File: src/rtl/uart_pkg.sv
`default_nettype none
// +----------------------------------------------------------------------+
// | Module  : uart_pkg                                                   |
// | Purpose : Shared UART constants: parity encodings, one-hot receive   |
// |           state codes, bit timing and the parity-bit helper.         |
// | Revision: 1.0  initial release                                       |
// +----------------------------------------------------------------------+
package uart_pkg;

  // Par control encodings, identical on the transmit and receive side
  localparam logic [1:0] pPar_Odd   = 2'd0;
  localparam logic [1:0] pPar_Even  = 2'd1;
  localparam logic [1:0] pPar_Space = 2'd2;
  localparam logic [1:0] pPar_Mark  = 2'd3;

  // One-hot receive state codes; bit order matches the state flag ports
  localparam logic [4:0] pIdle   = 5'b00001;
  localparam logic [4:0] pStart  = 5'b00010;
  localparam logic [4:0] pShift  = 5'b00100;
  localparam logic [4:0] pParity = 5'b01000;
  localparam logic [4:0] pStop   = 5'b10000;

  // CE_16x ticks per serial bit
  localparam int unsigned pTicksPerBit = 16;

  typedef enum logic [4:0] {
    RX_IDLE   = pIdle,
    RX_START  = pStart,
    RX_SHIFT  = pShift,
    RX_PARITY = pParity,
    RX_STOP   = pStop
  } rx_state_e;

  // Parity bit a transmitter places after the data bits
  function automatic logic par_bit(input logic [7:0] data, input logic [1:0] par);
    logic p;
    case (par)
      pPar_Odd:   p = ~(^data);
      pPar_Even:  p = ^data;
      pPar_Space: p = 1'b0;
      default:    p = 1'b1;
    endcase
    return p;
  endfunction

endpackage
`default_nettype wire

File: src/rtl/uart_rxd_vote.sv
`default_nettype none
// +----------------------------------------------------------------------+
// | Module  : uart_rxd_vote                                              |
// | Purpose : RxD 2-flop synchronizer plus 3-sample majority vote.       |
// |           RxD_Vote is the majority of the current synchronized       |
// |           sample and the two before it.                              |
// | Revision: 1.0  initial release                                       |
// +----------------------------------------------------------------------+
module uart_rxd_vote (
  input  logic Clk,
  input  logic Rst,
  input  logic CE_16x,
  input  logic RxD,
  output logic RxD_Sync,
  output logic RxD_Vote
);

  logic       sync1_q, sync1_d;
  logic       sync2_q, sync2_d;
  logic [1:0] hist_q,  hist_d;

  // Advance the synchronizer and sample history on each 16x tick only
  always_comb begin
    sync1_d = sync1_q;
    sync2_d = sync2_q;
    hist_d  = hist_q;
    if (CE_16x) begin
      sync1_d = RxD;
      sync2_d = sync1_q;
      hist_d  = {hist_q[0], sync2_q};
    end
  end

  // Line idles high, so every stage resets to 1
  always_ff @(posedge Clk) begin
    if (Rst) begin
      sync1_q <= 1'b1;
      sync2_q <= 1'b1;
      hist_q  <= 2'b11;
    end else begin
      sync1_q <= sync1_d;
      sync2_q <= sync2_d;
      hist_q  <= hist_d;
    end
  end

  assign RxD_Sync = sync2_q;
  assign RxD_Vote = (hist_q[1] & hist_q[0]) | (hist_q[1] & sync2_q) | (hist_q[0] & sync2_q);

endmodule
`default_nettype wire

File: src/rtl/uart_rxsm.sv
`default_nettype none
// +----------------------------------------------------------------------+
// | Module  : uart_rxsm                                                  |
// | Purpose : UART receive state machine. Frames start/data/parity/stop  |
// |           at 16x oversampling, checks parity/framing, detects break  |
// |           and writes each character to the receive FIFO.             |
// | Revision: 1.0  initial release                                       |
// +----------------------------------------------------------------------+
module uart_rxsm
  import uart_pkg::*;
#(
  parameter logic [3:0] pSampleTick = 4'd8
) (
  input  logic       Clk,
  input  logic       Rst,
  input  logic       CE_16x,
  input  logic       Len,
  input  logic       NumStop,
  input  logic       ParEn,
  input  logic [1:0] Par,
  input  logic       RxD,
  output logic [7:0] RHR,
  output logic       RF_WE,
  output logic       PE,
  output logic       FE,
  output logic       Brk,
  output logic       RxIdle,
  output logic       RxStart,
  output logic       RxShift,
  output logic       RxParity,
  output logic       RxStop
);

  rx_state_e  state_q, state_d;
  logic [3:0] tick_q, tick_d;
  logic [2:0] bit_q, bit_d;
  logic       stop2_q, stop2_d;    // first of two stop bits already voted
  logic       brkw_q, brkw_d;      // break reported, waiting for line high
  logic [7:0] data_q, data_d;
  logic       pbit_q, pbit_d;      // received parity bit
  logic       fe_acc_q, fe_acc_d;  // a 0 seen on an earlier stop bit
  logic       len_q, len_d;
  logic       nstop_q, nstop_d;
  logic       paren_q, paren_d;
  logic [1:0] par_q, par_d;
  logic [7:0] rhr_q, rhr_d;
  logic       pe_q, pe_d;
  logic       fe_q, fe_d;
  logic       brk_q, brk_d;
  logic       rf_we;

  logic w_sync, w_vote, w_sample, w_last_bit, w_fe_now, w_brk_now;

  uart_rxd_vote u_vote (
    .Clk      (Clk),
    .Rst      (Rst),
    .CE_16x   (CE_16x),
    .RxD      (RxD),
    .RxD_Sync (w_sync),
    .RxD_Vote (w_vote)
  );

  assign w_sample   = CE_16x && (tick_q == pSampleTick + 4'd1);
  assign w_last_bit = (bit_q == (len_q ? 3'd6 : 3'd7));
  assign w_fe_now   = fe_acc_q | ~w_vote;
  assign w_brk_now  = w_fe_now && (data_q == 8'h00) && (!paren_q || !pbit_q);

  // Next-state logic; nothing advances without a 16x tick or during reset
  always_comb begin
    state_d  = state_q;
    tick_d   = tick_q;
    bit_d    = bit_q;
    stop2_d  = stop2_q;
    brkw_d   = brkw_q;
    data_d   = data_q;
    pbit_d   = pbit_q;
    fe_acc_d = fe_acc_q;
    len_d    = len_q;
    nstop_d  = nstop_q;
    paren_d  = paren_q;
    par_d    = par_q;
    rhr_d    = rhr_q;
    pe_d     = pe_q;
    fe_d     = fe_q;
    brk_d    = brk_q;
    rf_we    = 1'b0;
    if (CE_16x && !Rst) begin
      // Tick counter free-runs (wrapping at 16) while a frame is in progress
      if (state_q != RX_IDLE && !brkw_q) begin
        tick_d = tick_q + 4'd1;
      end
      case (state_q)
        RX_IDLE: begin
          if (!w_sync) begin
            len_d    = Len;
            nstop_d  = NumStop;
            paren_d  = ParEn;
            par_d    = Par;
            tick_d   = 4'd0;
            data_d   = 8'h00;
            pbit_d   = 1'b0;
            fe_acc_d = 1'b0;
            stop2_d  = 1'b0;
            state_d  = RX_START;
          end
        end
        RX_START: begin
          if (w_sample) begin
            if (w_vote) begin
              state_d = RX_IDLE;
            end else begin
              bit_d   = 3'd0;
              state_d = RX_SHIFT;
            end
          end
        end
        RX_SHIFT: begin
          if (w_sample) begin
            data_d[bit_q] = w_vote;
            bit_d         = bit_q + 3'd1;
            if (w_last_bit) begin
              state_d = paren_q ? RX_PARITY : RX_STOP;
            end
          end
        end
        RX_PARITY: begin
          if (w_sample) begin
            pbit_d  = w_vote;
            state_d = RX_STOP;
          end
        end
        RX_STOP: begin
          if (brkw_q) begin
            if (w_sync) begin
              brkw_d  = 1'b0;
              state_d = RX_IDLE;
            end
          end else if (w_sample) begin
            if (nstop_q && !stop2_q) begin
              stop2_d  = 1'b1;
              fe_acc_d = ~w_vote;
            end else begin
              rf_we  = 1'b1;
              rhr_d  = w_brk_now ? 8'h00 : data_q;
              pe_d   = paren_q && (pbit_q != par_bit(data_q, par_q));
              fe_d   = w_fe_now;
              brk_d  = w_brk_now;
              brkw_d = w_brk_now;
              if (!w_brk_now) begin
                state_d = RX_IDLE;
              end
            end
          end
        end
        default: state_d = RX_IDLE;
      endcase
    end
  end

  // All receiver state, format latches and held status
  always_ff @(posedge Clk) begin
    if (Rst) begin
      state_q  <= RX_IDLE;
      tick_q   <= 4'd0;
      bit_q    <= 3'd0;
      stop2_q  <= 1'b0;
      brkw_q   <= 1'b0;
      data_q   <= 8'h00;
      pbit_q   <= 1'b0;
      fe_acc_q <= 1'b0;
      len_q    <= 1'b0;
      nstop_q  <= 1'b0;
      paren_q  <= 1'b0;
      par_q    <= pPar_Odd;
      rhr_q    <= 8'h00;
      pe_q     <= 1'b0;
      fe_q     <= 1'b0;
      brk_q    <= 1'b0;
    end else begin
      state_q  <= state_d;
      tick_q   <= tick_d;
      bit_q    <= bit_d;
      stop2_q  <= stop2_d;
      brkw_q   <= brkw_d;
      data_q   <= data_d;
      pbit_q   <= pbit_d;
      fe_acc_q <= fe_acc_d;
      len_q    <= len_d;
      nstop_q  <= nstop_d;
      paren_q  <= paren_d;
      par_q    <= par_d;
      rhr_q    <= rhr_d;
      pe_q     <= pe_d;
      fe_q     <= fe_d;
      brk_q    <= brk_d;
    end
  end

  // Character and status are presented in the same cycle as the strobe so
  // the FIFO captures them on RF_WE; they are held in registers afterwards.
  assign RF_WE    = rf_we;
  assign RHR      = rhr_d;
  assign PE       = pe_d;
  assign FE       = fe_d;
  assign Brk      = brk_d;
  assign RxIdle   = (state_q == RX_IDLE);
  assign RxStart  = (state_q == RX_START);
  assign RxShift  = (state_q == RX_SHIFT);
  assign RxParity = (state_q == RX_PARITY);
  assign RxStop   = (state_q == RX_STOP);

endmodule
`default_nettype wire

File: config.mk
export PLATFORM = asap7
export DESIGN_NAME = uart_rxsm
export DESIGN_NICKNAME = d
export VERILOG_FILES = /design/src/rtl/uart_pkg.sv /design/src/rtl/uart_rxd_vote.sv /design/src/rtl/uart_rxsm.sv
export SDC_FILE = /design/constraint.sdc
export NUM_CORES = 1
export LEC_CHECK = 0
export ABC_AREA = 0
export BUFFER_PORTS_ARGS = -buffer_cell BUFx2_ASAP7_75t_R
export CAP_MARGIN = 20
export CORE_ASPECT_RATIO = 1.25
export CORE_MARGIN = 0.75
export CORE_UTILIZATION = 53
export CORNER = BC
export CTS_CLUSTER_DIAMETER = 5
export CTS_CLUSTER_SIZE = 28
export DETAILED_ROUTE_END_ITERATION = 7
export PLACE_DENSITY = 0.76
export REMOVE_ABC_BUFFERS = 1
export SLEW_MARGIN = 5
export SYNTH_ARGS = -nofsm -noshare
export SYNTH_HDL_FRONTEND = slang
export SYNTH_HIERARCHICAL = 1
export SYNTH_MINIMUM_KEEP_SIZE = 0
export SYNTH_SLANG_ARGS = --single-unit
File: constraint.sdc
# times in ps, capacitances in fF
create_clock -name Clk -period 270 [get_ports Clk]
set_input_delay 13.5 -clock Clk [delete_from_list [all_inputs] [get_ports Clk]]
set_output_delay 13.5 -clock Clk [all_outputs]
set_load 2 [all_outputs]
After elaboration in Yosys (flattened, before gate mapping)

Index checks and enable logic that the tools add are counted.

Bitwise logic cells: 9
Reductions and logical operators: 28
Add/sub/neg operators: 2
Equal/unequal tests: 24
Muxes and demuxes: 74
$lt $le $gt $ge: 2

Operators with widths:

| operator                                               | number |
|---|---|
| 2-to-1 mux 8 bit                                       | 8 |
| 2-to-1 mux 5 bit                                       | 11 |
| 2-to-1 mux 1 bit                                       | 39 |
| case mux 5 bit (5 select lines)                        | 1 |
| case mux 8 bit (2 select lines)                        | 1 |
| 2-to-1 mux 3 bit                                       | 4 |
| 2-to-1 mux 4 bit                                       | 3 |
| inequality test 2 x 1 -> 1 bit (second input constant) | 6 |
| AND reduction 10 bit                                   | 1 |
| bitwise mux 8 bit                                      | 1 |
| logical AND 1 bit                                      | 8 |
| logical NOT 8 bit                                      | 1 |
| AND reduction 4 bit                                    | 2 |
| nonzero test 2 bit                                     | 4 |
| parity 8 bit                                           | 1 |
| inequality test 2 bit (second input constant)          | 3 |
| inequality test 3 bit (second input constant)          | 2 |
| case mux 1 bit (2 select lines)                        | 3 |
| case mux 3 bit (2 select lines)                        | 1 |
| AND reduction 6 bit                                    | 1 |
| == test 5 x 1 -> 1 bit (second input constant)         | 1 |
| == test 5 x 2 -> 1 bit (second input constant)         | 1 |
| == test 5 x 3 -> 1 bit (second input constant)         | 1 |
| == test 5 x 4 -> 1 bit (second input constant)         | 1 |
| other kinds (24)                                       | 34 |

Input port bits: 9
Logic and storage cells: 158
Register bits: 44
Output and inout bits: 17

Longest topological paths before layout

Gate-level depths: netlist (run 1).

Word-level depth: 15
Mapped depth: 9
Depth with buffers taken out: 8

Hierarchy

The synthesis (run 1) kept the hierarchy.

Modules (own cells, without submodules):

| module        | cells each | sequential area each (µm²) | area each (µm²) | instances |
|---|---|---|---|---|
| uart_rxsm     | 269        | 11.664                     | 33.549          | 1 |
| uart_rxd_vote | 20         | 1.166                      | 2.537           | 1 |

Worst setup path after synthesis (run 1)

No wires, ideal clock.

Path kind: reg-to-reg
Start point: register state_q[4]
End point: register data_q[7]
Setup slack: 45.5 ps
Stages on the path, launching flop included: 10
Arrival: 209.5 ps
Path buffers: 2
Clock period less this slack: 224.5 ps
Library setup time: 15.0 ps
Data required time: 255.0 ps
Cells stage by stage: DFFHQNx1 > INVx2 > OR5x1 > BUFx3 > INVx2 > AND3x1 > OA21x2 > BUFx3 > AND4x1 > AO21x2

Word-level cells in the longest chain between the ends: 3
Elaborated cells on any way between the ends: 7
Those cells by class: eq/ne (4); mux (1); reduce/logical (2)

Ends and longest elaborated chain:

| item                                                                                  | RTL line         | text |
|---|---|---|
| start, declared                                                                       | uart_rxsm.sv:34  | `rx_state_e state_q, state_d;` |
| start signal, assigned                                                                | uart_rxsm.sv:180 | `state_q <= state_d;` |
| == test 5 x 3 -> 1 bit (*)                                                            | -                |  |
| named net RxShift                                                                     | uart_rxsm.sv:29  | `output logic RxShift,` |
| inequality test 2 x 1 -> 1 bit (no source line) or nonzero test 2 bit (tied branches) | -                |  |
| AND reduction 4 bit (no source line)                                                  | -                |  |
| end signal, assigned                                                                  | uart_rxsm.sv:185 | `data_q <= data_d;` |
| end, declared                                                                         | uart_rxsm.sv:39  | `logic [7:0] data_q, data_d;` |

Mark *: on every way through the listed nets, which the timed path passes. The rest lies on a longest branch.
A chain may end at the register's enable or synchronous reset.

Final worst setup path (run 1)

Start point: register tick_q[1]
End point: output PE

Word-level cells in the longest chain between the ends: 6

Ends and longest elaborated chain:

| item                   | RTL line         | text |
|---|---|---|
| start, declared        | uart_rxsm.sv:35  | `logic [3:0] tick_q, tick_d;` |
| start signal, assigned | uart_rxsm.sv:181 | `tick_q <= tick_d;` |
| == test 4 bit          | uart_rxsm.sv:63  | `assign w_sample = CE_16x && (tick_q == pSampleTick + 4'd1);` |
| logical AND 1 bit      | uart_rxsm.sv:63  |  |
| 2-to-1 mux 1 bit       | uart_rxsm.sv:138 | `end else if (w_sample) begin` |
| 2-to-1 mux 1 bit       | uart_rxsm.sv:133 | `if (brkw_q) begin` |
| 2-to-1 mux 1 bit       | uart_rxsm.sv:92  | `case (state_q)` |
| 2-to-1 mux 1 bit       | uart_rxsm.sv:87  | `if (CE_16x && !Rst) begin` |
| end, declared          | uart_rxsm.sv:24  | `output logic PE,` |

No other way between the ends.

==> run summary, run 1 <==
====================================================================================
Leakage power                                                               29.11 nW
Fin crit share                                                                97.22%
Fraction of the yosys area taken by sequential cells                          35.56%
Data required time at the worst endpoint                                      257 ps
Layout-stage area growth over the synthesis result                            16.93%
Die height                                                                  10.73 um
Count of standard-cell rows                                                       33
Total area of sequential cells                                             12.85 um2
Run status                                                              finished, final reports clean
TritonCTS clock tree                                                            done
Level count of the clock H-tree                                                    2
Clock tree sinks                                                                  44
Final hold vios                                                                    0
Wirelength per Cell                                                         1.626 um
DP Wirelength                                                               477.8 um
TritonCTS Buffers                                                                  5
Count of pins on the block boundary                                               26
Worst slew margin relative to its limit                                       81.77%
PortBufs                                                                          25
Placeable Area                                                             65.44 um2
Post-synthesis cell type count                                                    34
Clock buffer depth                                                                 2
Path category of the worst min-delay check                              primary input to register
Remaining number of nets flagged by the antenna check after routing                0
Area of the die                                                            95.24 um2
Startpoint Class                                                            register
Crit path DAT                                                                 249 ps
Final count of pins violating max slew                                             0
Final Critical Period                                                       262.5 ps
Clock Latency Late Sink                                                        43 ps
Cell count of the worst hold path                                                  3
Least-Margin Pin Slew                                                       58.34 ps
First-pass detailed-route iteration total                                          3
Vias in the first global route                                                 2,387
Initial drt markers                                                               56
Share of cells above drive strength 1                                         40.53%
Fill cell instance count of the final layout                                     390
Highest net fanout along the worst path                                            5
Max-cap viol count                                                                 0
Final wirelength                                                              657 um
FF+latch count, synth                                                             44
Nets                                                                             346
Weighted congestion at the end of routability-driven global placement         0.5364
Post-Synthesis Mean Instance Area                                         0.1249 um2
Type of the setup path with the least slack                             register to primary output
Combined global-route utilization of all metal layers                         8.727%
Top library cells by usage in the layout, fill and taps aside           43 x DFFHQNx1_ASAP7_75t_R, 40 x BUFx2_ASAP7_75t_R, 29 x AND2x2_ASAP7_75t_R
Register-to-Register Path Depth                                                    8
Cell total after placement                                                       373
Clock-pin slew on the worst setup and hold paths                               31 ps
Highest clock rate                                                          3809 MHz
Pin count of the biggest net entering global routing                              23
Setup violation total in the final timing report                                   0
Cell at the root of the clock tree                                      BUFx2_ASAP7_75t_R
Type of destination of the critical path                                primary output
Maximum resistive drop on vdd                                               3.759 mV
Post-synthesis cell area                                                   36.09 um2
Die W                                                                       8.880 um
Area of combinational cells with multiple inputs                           20.22 um2
First-pass GRT wire length                                                  1.070 mm
Drt drc                                                                            0
Post-layout util                                                              64.48%
Warning count from the yosys run                                                  33
Leading cell type in the layout, fill and taps excluded                 DFFHQNx1_ASAP7_75t_R
Unrepaired setup endpoints after global routing                                  yes
Average vias per placed instance                                               6.567
DR vias                                                                        2,653
Pwr/cell area                                                           11,230 nW/um2
Cell Count, Final, Fillers Out                                                   404
Total gr overflow                                                                  0
Worst clock skew on the final layout                                        5.065 ps
Antenna Cells                                                                      0
Starting density of the core                                                  55.15%
Cell count after synthesis                                                       289
====================================================================================
## stage by stage
stage	hold WS, ps	worst slack [ps]	power [W]	area, um2	TNS (ps)
after detailed placement	30.68	33.70	0.0002895	39.10	0
final	3.419	7.497	0.0004738	42.19	0
after CTS	3.689	0.5812	0.0004729	41.51	0
after global routing	3.417	-1.390	0.0004830	42.19	-4.200
after global placement	30.38	36.16	0.0002895	39.10	0
after floorplan	8.234	-5.534	0.0002769	34.48	-10.20
## repair_timing
item | CTS | global route
hold endpoints to repair | 6 | 0
endpoints found under the setup margin | 9 | 10
hold buffers | 11 | 0
gates resized for setup | 3 | 3
pin swaps | 1 | 5
cloned | 0 | 0
setup buffers | 5 | 7
## sequential cells by signal, indices dropped and copies added, names as in the netlist, 2 cells and up
name and flops:
u_vote/hist_q 2, bit_q 3, rhr_q 8, tick_q 4, state_q 5, par_q 2, data_q 8
## per-layer routing
metal / global-route usage (%) / routed length [um] / vias up
M7: 0 / 0 / -
M4: 2.287 / 50 / 17
M6: 0 / 0 / 0
M1: - / - / 1089
M2: 18.35 / 247 / 1418
M3: 19.37 / 346 / 129
M5: 2.059 / 12 / 0
## cells in the mapped netlist
library cell	count	share of area (%)
DFFHQNx1_ASAP7_75t_R	44	36
AND2x2_ASAP7_75t_R	29	7.0
NAND2x1_ASAP7_75t_R	28	6.8
INVx1_ASAP7_75t_R	24	2.9
AO21x1_ASAP7_75t_R	22	5.3
AOI21x1_ASAP7_75t_R	14	4.5
OR3x1_ASAP7_75t_R	14	3.4
AND3x1_ASAP7_75t_R	10	2.4
OA21x2_ASAP7_75t_R	10	2.8
AO32x1_ASAP7_75t_R	9	2.9
XNOR2x2_ASAP7_75t_R	9	4.0
BUFx2_ASAP7_75t_R	8	1.6
OR2x2_ASAP7_75t_R	8	1.9
OAI21x1_ASAP7_75t_R	7	2.3
AND4x1_ASAP7_75t_R	6	1.7
AND5x1_ASAP7_75t_R	5	1.6
BUFx3_ASAP7_75t_R	5	1.2
NOR2x1_ASAP7_75t_R	5	1.2
OR4x1_ASAP7_75t_R	5	1.4
OR5x1_ASAP7_75t_R	5	1.6
BUFx6f_ASAP7_75t_R	4	1.6
INVx2_ASAP7_75t_R	4	0.65
AO21x2_ASAP7_75t_R	2	0.57
XOR2x2_ASAP7_75t_R	2	0.89
AO221x1_ASAP7_75t_R	1	0.40
AO22x1_ASAP7_75t_R	1	0.36
AOI211x1_ASAP7_75t_R	1	0.48
AOI221x1_ASAP7_75t_R	1	0.57
INVx3_ASAP7_75t_R	1	0.20
INVx4_ASAP7_75t_R	1	0.24
MAJx2_ASAP7_75t_R	1	0.36
NOR3x1_ASAP7_75t_R	1	0.44
OA211x2_ASAP7_75t_R	1	0.32
OA31x2_ASAP7_75t_R	1	0.61
## power breakdown
| part | switching [W] | internal, W | total (W) | leakage (nW) |
|---|---|---|---|---|
| clock network | 0.0000871 | 0.000102 | 0.000189 | 0.951 |
| logic | 0.0000207 | 0.0000155 | 0.0000362 | 21.0 |
| registers | 0.00000175 | 0.000247 | 0.000249 | 7.12 |
| total | 0.000109 | 0.000364 | 0.000474 | 29.1 |
## critical path, stage by stage (launching register included)
cell and delay, ps:
DFFHQNx1_ASAP7_75t_R 45, NAND2x1_ASAP7_75t_R 8, OR4x2_ASAP7_75t_R 38, OR5x1_ASAP7_75t_R 44, INVx2_ASAP7_75t_R 10, AND4x1_ASAP7_75t_R 21, OR2x2_ASAP7_75t_R 15, OR2x2_ASAP7_75t_R 13
BUFx3_ASAP7_75t_R 13
## layout make-up
type | instances | area share (%)
multi-input cells | 198 | 47.93
flip-flops and latches | 44 | 30.44
repair buffers | 58 | 11.02
well taps | 66 | 4.561
inverters | 30 | 3.421
clock buffers | 7 | 2.453
clock inverters | 1 | 0.1728
## logic make-up (layout without fill, tap and decap cells)
group	count (synthesis)	count (layout)	synth area share, %
buf+inv	47	96	8.444
fa+ha+maj	1	1	0.3636
xor+xnor	11	11	4.889
compound gates	70	70	21.17
simple gates	116	116	29.58
flops	44	44	35.56
## path summary, 6_finish.rpt
check	startpoint	endpoint	slack, ps
max	tick_q[1]	PE	7
min	Rst	data_q[2]	3
max reg2reg	tick_q[1]	state_q[3]	28
min reg2reg	rhr_q[5]	rhr_q[5]	48
No activity file was read; power rests on OpenSTA's default activity.
==> run 2: changes to the inputs <==
Settings changed: ABC_AREA 0 to 1, CAP_MARGIN 20 to unset, GPL_ROUTABILITY_DRIVEN set to 1.
==> run 2 against run 1 <==
Sequential share of layout area is 4.5 points lower. Area after synthesis increased by 23%. Power is 5.9% lower. Register-to-register slack improved by 15 ps. Sequential power hardly changed. Largest cell class unchanged. Cell area up 17%. Combinational power rose by 50%. Cell count increased by 15%. Worst setup slack better by 5.1 ps.
==> run summary, run 2 <==
====================================================================================
Layout-stage area growth over the synthesis result                            11.62%
Part of the power in registers                                                 56.3%   +3.9 points
Antenna Cells                                                                      0   unchanged
Wirelength per Cell                                                         1.551 um   -4.7%
Cell count after synthesis                                                       351   +21%
Critical Path Max Stage Delay                                                  65 ps   +20 ps
Leakage power                                                               31.90 nW   +9.6%
Remaining number of nets flagged by the antenna check after routing                0   unchanged
Worst clock skew on the final layout                                        4.200 ps   -0.8643 ps
Total gr overflow                                                                  0   unchanged
Least-Margin Pin Slew                                                       77.67 ps   +19.33 ps
Switching share of total power                                                27.69%   +4.6 points
Level count of the clock H-tree                                                    2   unchanged
Average vias per placed instance                                               6.105   -7.0%
Post-layout util                                                              60.86%   -3.6 points
Leading cell type in the layout, fill and taps excluded                 BUFx2_ASAP7_75t_R
Post-Synthesis Mean Instance Area                                         0.1265 um2   +1.3%
Bufs and invs on worst path                                                        4   +2
Maximum resistive drop on vdd                                               2.771 mV   -26%
Vias in the first global route                                                 2,828   +18%
Cell at the root of the clock tree                                      BUFx2_ASAP7_75t_R
Final count of pins violating max slew                                             0   unchanged
Instance area after placement                                              47.49 um2   +21%
Type of destination of the critical path                                primary output
FF+latch count, synth                                                             44   unchanged
Highest net fanout along the worst path                                           17   +12
Drt drc                                                                            0   unchanged
Sum of M3 wire segment lengths after detailed routing                         377 um   +9.0%
Die W                                                                       9.687 um   +9.1%
Combined global-route utilization of all metal layers                         8.537%   -0.19 points
PortBufs                                                                          25   unchanged
Initial drt markers                                                               50   -11%
Clock buffer depth                                                                 2   unchanged
Final wirelength                                                              721 um   +9.7%
Run status                                                              finished, final reports clean
Combinational Power Share                                                      12.2%   +4.6 points
Fin crit share                                                                95.35%   -1.9 points
Pwr/cell area                                                            8994 nW/um2   -20%
Commonest cells in the synthesized netlist                              44 x DFFHQNx1_ASAP7_75t_R, 42 x NOR2x1_ASAP7_75t_R, 38 x INVx1_ASAP7_75t_R
Final Critical Period                                                       257.5 ps   -5.051 ps
Setup violation total in the final timing report                                   0   unchanged
Path category of the worst min-delay check                              primary input to register
DP Wirelength                                                                 566 um   +18%
Count of pins on the block boundary                                               26   unchanged
Cell type group with the largest total delay on the critical path       buffers and inverters
Part of the total power dissipated in the clock network                        31.4%   -8.5 points
Post-route design area                                                     49.57 um2   +17%
First-pass GRT wire length                                                  1.226 mm   +15%
Data required time at the worst endpoint                                      257 ps   about the same
Max stage delay cell, worst path                                        DFFHQNx2_ASAP7_75t_R
Clock-pin slew on the worst setup and hold paths                               30 ps   -2 ps
Cell total after placement                                                       442   +18%
Power Total                                                              0.0004459 W   -5.9%
Fraction of synthesized cell area taken by the top area cell type             28.89%   -6.7 points
Cells along the critical path                                           INVx8 > NAND2x2 > NOR2x2 > NAND2x2 > NOR2x2 > BUFx6f > BUFx3 > AOI21x1 > BUFx2
Post-synthesis cell area                                                   44.41 um2   +23%
Most instantiated flip-flop cell in the synthesis netlist               DFFHQNx1_ASAP7_75t_R
Startpoint Class                                                            register
Cell internal power dissipation                                          0.0003224 W   -12%
First-pass detailed-route iteration total                                          3   unchanged
Biggest area contributors in the synthesized netlist                    DFFHQNx1_ASAP7_75t_R 29%, NOR2x1_ASAP7_75t_R 8.3%, NAND3x1_ASAP7_75t_R 7.6%, AOI21x1_ASAP7_75t_R 7.4%, NAND2x1_ASAP7_75t_R 6.9%
Die height                                                                  11.73 um   +9.4%
Largest registers in the final layout                                   data_q: 8 flops, rhr_q: 8 flops, state_q: 5 flops
Top library cells by usage in the layout, fill and taps aside           44 x BUFx2_ASAP7_75t_R, 42 x NOR2x1_ASAP7_75t_R, 42 x DFFHQNx1_ASAP7_75t_R
Worst slew margin relative to its limit                                       75.73%   -6.0 points
Highest clock rate                                                          3884 MHz   +2.0%
Fill cell instance count of the final layout                                     446   +14%
Share of cells above drive strength 1                                         30.69%   -9.8 points
Area of the die                                                            113.7 um2   +19%
Net load switching power                                                 0.0001235 W   +13%
Final hold vios                                                                    0   unchanged
Fraction of the yosys area taken by sequential cells                          28.89%   -6.7 points
DR vias                                                                        2,839   +7.0%
TritonCTS Buffers                                                                  5   unchanged
Cell Count, Final, Fillers Out                                                   465   +15%
Clock Latency Late Sink                                                        42 ps   about the same
TritonCTS clock tree                                                            done
Warning count from the yosys run                                                  33   unchanged
Nets                                                                             399   +15%
Pin count of the biggest net entering global routing                              24   +4.3%
Max-cap viol count                                                                 0   unchanged
Post-synthesis cell type count                                                    33   -2.9%
Post-synth top area cell                                                DFFHQNx1_ASAP7_75t_R
Starting density of the core                                                  54.52%   -0.63 points
Final sum of negative setup slack                                               0 ps   unchanged
M4 Wirelength                                                                  49 um   -2.0%
Crit path DAT                                                                 244 ps   -5 ps
Clock tree sinks                                                                  44   unchanged
Most instantiated library cell after synthesis                          DFFHQNx1_ASAP7_75t_R
Count of standard-cell rows                                                       37   +12%
M2 wire length                                                                278 um   +13%
Share of flip-flops with an asynchronous set or reset                             0%   unchanged
Weighted congestion at the end of routability-driven global placement         0.5549   +3.4%
Type of the setup path with the least slack                             register to primary output
Placeable Area                                                             81.46 um2   +24%
Unrepaired setup endpoints after global routing                                   no
====================================================================================
-- run 2: cell types whose count changed in the layout (fill, tap and decap cells not counted), moves of 12 or more --
cell and delta:
INVx1_ASAP7_75t_R +14, BUFx3_ASAP7_75t_R -18, OR3x1_ASAP7_75t_R -12, AOI21x1_ASAP7_75t_R +14, NAND3x1_ASAP7_75t_R +21, NAND2x2_ASAP7_75t_R +14, OAI21x1_ASAP7_75t_R +15, AND2x2_ASAP7_75t_R -16
NOR2x1_ASAP7_75t_R +37
-- run 2: through the flow --
stage,setup slack [ps],hold slack (ps)
detailed placement,42.61,29.66
floorplan,37.44,8.234
CTS,2.308,0.8454
global placement,45.99,29.52
global route,0.5569,0.3171
finish,12.55,1.862
-- run 2: what timing repair did --
action / in CTS / in global routing
endpoints found under the hold margin: 7 / 0
gates resized for setup: 1 / 2
pin swaps: 0 / 1
hold buffers: 13 / 0
setup buffers: 0 / 2
setup endpoints to repair: 8 / 8
-- run 2: path summary, 6_finish.rpt --
| path | startpoint | to | slack, ps | depth (start not counted) |
|---|---|---|---|---|
| worst min-delay path | CE_16x | u_vote/sync1_q | 2 | 3 |
| worst max register to register | state_q[0] | data_q[4] | 43 | 8 |
| worst max-delay path | state_q[4] | FE | 13 | 9 |
| worst min register to register | nstop_q | nstop_q | 46 | 2 |
-- run 2: kinds of logic (layout without fill, tap and decap cells) --
family	after synthesis	after routing	share of synthesized area, %
AO/OA/AOI/OAI	82	82	21.11
flip-flops	44	44	28.89
buffers and inverters	58	98	8.175
XOR/XNOR	10	10	3.611
AND/OR/NAND/NOR	157	157	38.21
-- run 2: per-layer routing --
layer | vias up | global-route usage [%] | part of all wire [%]
M4 | 16 | 2.395 | 6.8
M2 | 1523 | 18.44 | 39
M7 | - | 0 | 0
M3 | 92 | 18.22 | 52
M6 | 0 | 0 | 0
M1 | 1208 | - | -
M5 | 0 | 2.194 | 2.1
-- run 2: power groups by stage --
stage                     logic [W]  registers (W)  clock network (W)
after floorplan           0.0000376       0.000261                  0
after global placement    0.0000497       0.000261                  0
after detailed placement  0.0000503       0.000261                  0
after CTS                 0.0000543       0.000251           0.000142
after global routing      0.0000571       0.000252           0.000151
final                     0.0000544       0.000251           0.000140
-- run 2: worst reg2reg max path: cells and delay by family, from the launching register on --
kind,cells,stage delay [ps]
simple gates,4,80
flops,1,52
compound gates,2,43
buf+inv,2,39
-- run 2: cell type report --
class / count / area [um2] / area share [%]
Inverter: 48 / 2.552 / 5.147
Timing Repair Buffer: 42 / 3.178 / 6.412
Clock buffer: 7 / 0.6707 / 1.353
Multi-Input combinational cell: 249 / 28.08 / 56.65
Tap cell: 74 / 2.158 / 4.353
Clock inverter: 1 / 0.07290 / 0.1471
Sequential cell: 44 / 12.86 / 25.94
==> run 3: changes to the inputs <==
Settings changed: SKIP_CTS_REPAIR_TIMING set to 1, SYNTH_HIERARCHICAL 1 to unset, SYNTH_MINIMUM_KEEP_SIZE 0 to unset.
==> run 3 against run 2 <==
The run now ends with hold timing unresolved. Routed wire length rose by 1.5%. First-iteration DRC count fell by 50%. Maximum frequency fell by 1.4%. Via count fell by 0.74%. Sequential cell count did not move. Cell area fell by 3.8%. Critical path depth did not move. Combinational power fell by 45%.
==> run summary, run 3 <==
====================================================================================
Run status                                                              finished, violations left
Violations in the final reports                                          hold timing
Worst slack, placed                                                         43.72 ps   +1.103 ps
Cell at the root of the clock tree                                      BUFx2_ASAP7_75t_R
Largest registers in the final layout                                   data_q: 8 flops, rhr_q: 8 flops, state_q: 5 flops
Clock buffer depth                                                                 2   unchanged
Fin crit share                                                                96.71%   +1.4 points
Layout-stage area growth over the synthesis result                            11.14%
Type of the setup path with the least slack                             register to primary output
Switching share of total power                                                26.82%   -0.87 points
Worst slew margin relative to its limit                                       80.42%   +4.7 points
Nets                                                                             399   unchanged
Level count of the clock H-tree                                                    2   unchanged
Crit path DAT                                                                 248 ps   +4 ps
Hold Worst Slack                                                          -0.4130 ps   -2.275 ps
Post-synth top area cell                                                DFFHQNx1_ASAP7_75t_R
Placeable Area                                                             79.84 um2   -2.0%
Maximum resistive drop on vdd                                               2.385 mV   -14%
Cell count after synthesis                                                       352   +0.28%
Fill cell instance count of the final layout                                     462   +3.6%
Cell Count, Final, Fillers Out                                                   464   -0.22%
Net load switching power                                                 0.0001050 W   -15%
Fraction of the yosys area taken by sequential cells                          29.89%   +1.0 points
Vias in the first global route                                                 2,702   -4.5%
Initial drt markers                                                               25   -50%
Combinational Power Share                                                       7.7%   -4.5 points
Post-synthesis cell type count                                                    37   +12%
TritonCTS clock tree                                                            done
Setup slack of the most critical reg-to-reg path                               48 ps   +4 ps
Data required time at the worst endpoint                                      257 ps   about the same
Leakage power                                                               31.42 nW   -1.5%
Critical Path Max Stage Delay                                                  58 ps   -6 ps
Fin worst setup slack                                                       8.879 ps   -3.669 ps
Clock Latency Late Sink                                                        42 ps   about the same
Die W                                                                       9.549 um   -1.4%
Combined global-route utilization of all metal layers                         8.658%   +0.12 points
Share of flip-flops with an asynchronous set or reset                             0%   unchanged
Highest net fanout along the worst path                                            9   -8
First-pass detailed-route iteration total                                          3   unchanged
Share of cells above drive strength 1                                         31.79%   +1.1 points
Area of combinational cells with multiple inputs                           26.10 um2   -7.1%
Type of destination of the critical path                                primary output
Least-Margin Pin Slew                                                       62.66 ps   -15.01 ps
Max stage delay cell, worst path                                        DFFHQNx2_ASAP7_75t_R
Bufs and invs on worst path                                                        2   -2
Drt drc                                                                            0   unchanged
Area of the die                                                            110.4 um2   -2.9%
Most instantiated library cell after synthesis                          INVx1_ASAP7_75t_R
Clock-pin slew on the worst setup and hold paths                               31 ps   about the same
Wirelength per Cell                                                         1.578 um   +1.7%
Pwr/cell area                                                            8203 nW/um2   -8.8%
Post-synthesis cell area                                                   42.92 um2   -3.3%
Final hold vios                                                                    1   +1
Max-cap viol count                                                                 0   unchanged
Average vias per placed instance                                               6.073   -0.53%
Post-layout util                                                              59.75%   -1.1 points
Total area of sequential cells                                             12.87 um2   +0.11%
Weighted congestion at the end of routability-driven global placement         0.5452   -1.7%
Most instantiated flip-flop cell in the synthesis netlist               DFFHQNx1_ASAP7_75t_R
Cell internal power dissipation                                          0.0002863 W   -11%
Starting density of the core                                                  53.76%   -0.76 points
Fraction of synthesized cell area taken by the top area cell type             29.89%   +1.0 points
Path category of the worst min-delay check                              primary input to register
Warning count from the yosys run                                                   1   -97%
Count of pins on the block boundary                                               26   unchanged
Total gr overflow                                                                  0   unchanged
Count of standard-cell rows                                                       37   unchanged
DP Wirelength                                                               590.6 um   +4.3%
Pin count of the biggest net entering global routing                              24   unchanged
Commonest cells in the synthesized netlist                              47 x INVx1_ASAP7_75t_R, 44 x DFFHQNx1_ASAP7_75t_R, 36 x NAND2x1_ASAP7_75t_R, 36 x NOR2x1_ASAP7_75t_R, 28 x AOI21x1_ASAP7_75t_R
Cells along the critical path                                           NAND2x2 > NOR2x2 > AND3x4 > NAND2x2 > NOR2x2 > BUFx6f > NOR2x1 > AO21x2 > BUFx2
Die height                                                                  11.56 um   -1.5%
Part of the total power dissipated in the clock network                        29.0%   -2.4 points
Leading cell type in the layout, fill and taps excluded                 INVx1_ASAP7_75t_R
Post-Synthesis Mean Instance Area                                         0.1219 um2   -3.6%
Startpoint Class                                                            register
Worst clock skew on the final layout                                        4.375 ps   +0.1742 ps
Setup violation total in the final timing report                                   0   unchanged
PortBufs                                                                          25   unchanged
Cell type group with the largest total delay on the critical path       simple AND/OR/NAND/NOR gates
First-pass GRT wire length                                                  1.216 mm   -0.82%
Final Critical Period                                                       261.1 ps   +3.669 ps
Cell total after placement                                                       441   -0.23%
Clock tree sinks                                                                  44   unchanged
Top library cells by usage in the layout, fill and taps aside           47 x INVx1_ASAP7_75t_R, 41 x DFFHQNx1_ASAP7_75t_R, 41 x BUFx2_ASAP7_75t_R
Biggest area contributors in the synthesized netlist                    DFFHQNx1_ASAP7_75t_R 30%, AOI21x1_ASAP7_75t_R 7.6%, NAND2x1_ASAP7_75t_R 7.3%, NOR2x1_ASAP7_75t_R 7.3%, NAND3x1_ASAP7_75t_R 6.0%
DR vias                                                                        2,818   -0.74%
Part of the power in registers                                                 63.3%   +7.0 points
FF+latch count, synth                                                             44   unchanged
Antenna Cells                                                                      0   unchanged
Remaining number of nets flagged by the antenna check after routing                0   unchanged
TritonCTS Buffers                                                                  5   unchanged
Highest clock rate                                                          3830 MHz   -1.4%
Final wirelength                                                              732 um   +1.5%
Final count of pins violating max slew                                             0   unchanged
====================================================================================
run 3: cells by family after synthesis:
family / Yosys count / synth area share [%]
compound gates: 83 / 21.54
simple gates: 149 / 36.65
xor+xnor: 7 / 2.615
buf+inv: 69 / 9.307
flops: 44 / 29.89
run 3: layer usage:
metal	up-vias	wire (um)	track usage, %
M6	0	0	0
M1	1200	-	-
M2	1514	262	18.32
M3	87	405	19.24
M5	0	16	2.128
M4	17	48	2.044
M7	-	0	0
run 3: worst paths after layout:
| path | depth (start not counted) | from | to |
|---|---|---|---|
| min | 3 | CE_16x | u_vote.hist_q[0] |
| min reg2reg | 1 | u_vote.sync1_q | u_vote.sync1_q |
| max | 9 | state_q[2] | RHR[6] |
| max reg2reg | 8 | state_q[0] | state_q[4] |
run 3: tightest hold or removal path: cells and delay by family:
kind | cells | cell delay (ps)
AND/OR/NAND/NOR | 1 | 18
AO/OA/AOI/OAI | 1 | 9
buffers and inverters | 1 | 15
run 3: stage by stage:
| stage | area, um2 | setup TNS, ps | hold slack (ps) | total power [W] |
|---|---|---|---|---|
| 4_1_cts | 46.36 | -6.231 | -18.80 | 0.0003892 |
| 3_5_place_dp | 45.85 | 0 | 27.53 | 0.0002840 |
| 3_3_place_gp | 45.85 | 0 | 27.44 | 0.0002839 |
| 2_1_floorplan | 41.70 | 0 | 8.234 | 0.0002752 |
| 5_1_grt | 47.71 | -3.409 | 0.1249 | 0.0004029 |
| 6_report | 47.71 | 0 | -0.4130 | 0.0003913 |
run 3: cell type report:
class	instances	share of cell area, %
clock buffer	5	0.7641
clock inverter	2	0.3056
inverter	57	5.807
multi-input combinational	239	54.71
sequential	44	26.99
tap	74	4.523
timing repair buffer	43	6.907
run 3: power by group through the flow:
| stage | clock, W | combinational (W) | sequential, W |
|---|---|---|---|
| final | 0.000114 | 0.0000301 | 0.000248 |
| after global routing | 0.000123 | 0.0000315 | 0.000248 |
| after CTS | 0.000115 | 0.0000265 | 0.000248 |
| after detailed placement | 0 | 0.0000265 | 0.000258 |
| after global placement | 0 | 0.0000264 | 0.000257 |
| after floorplan | 0 | 0.0000178 | 0.000257 |
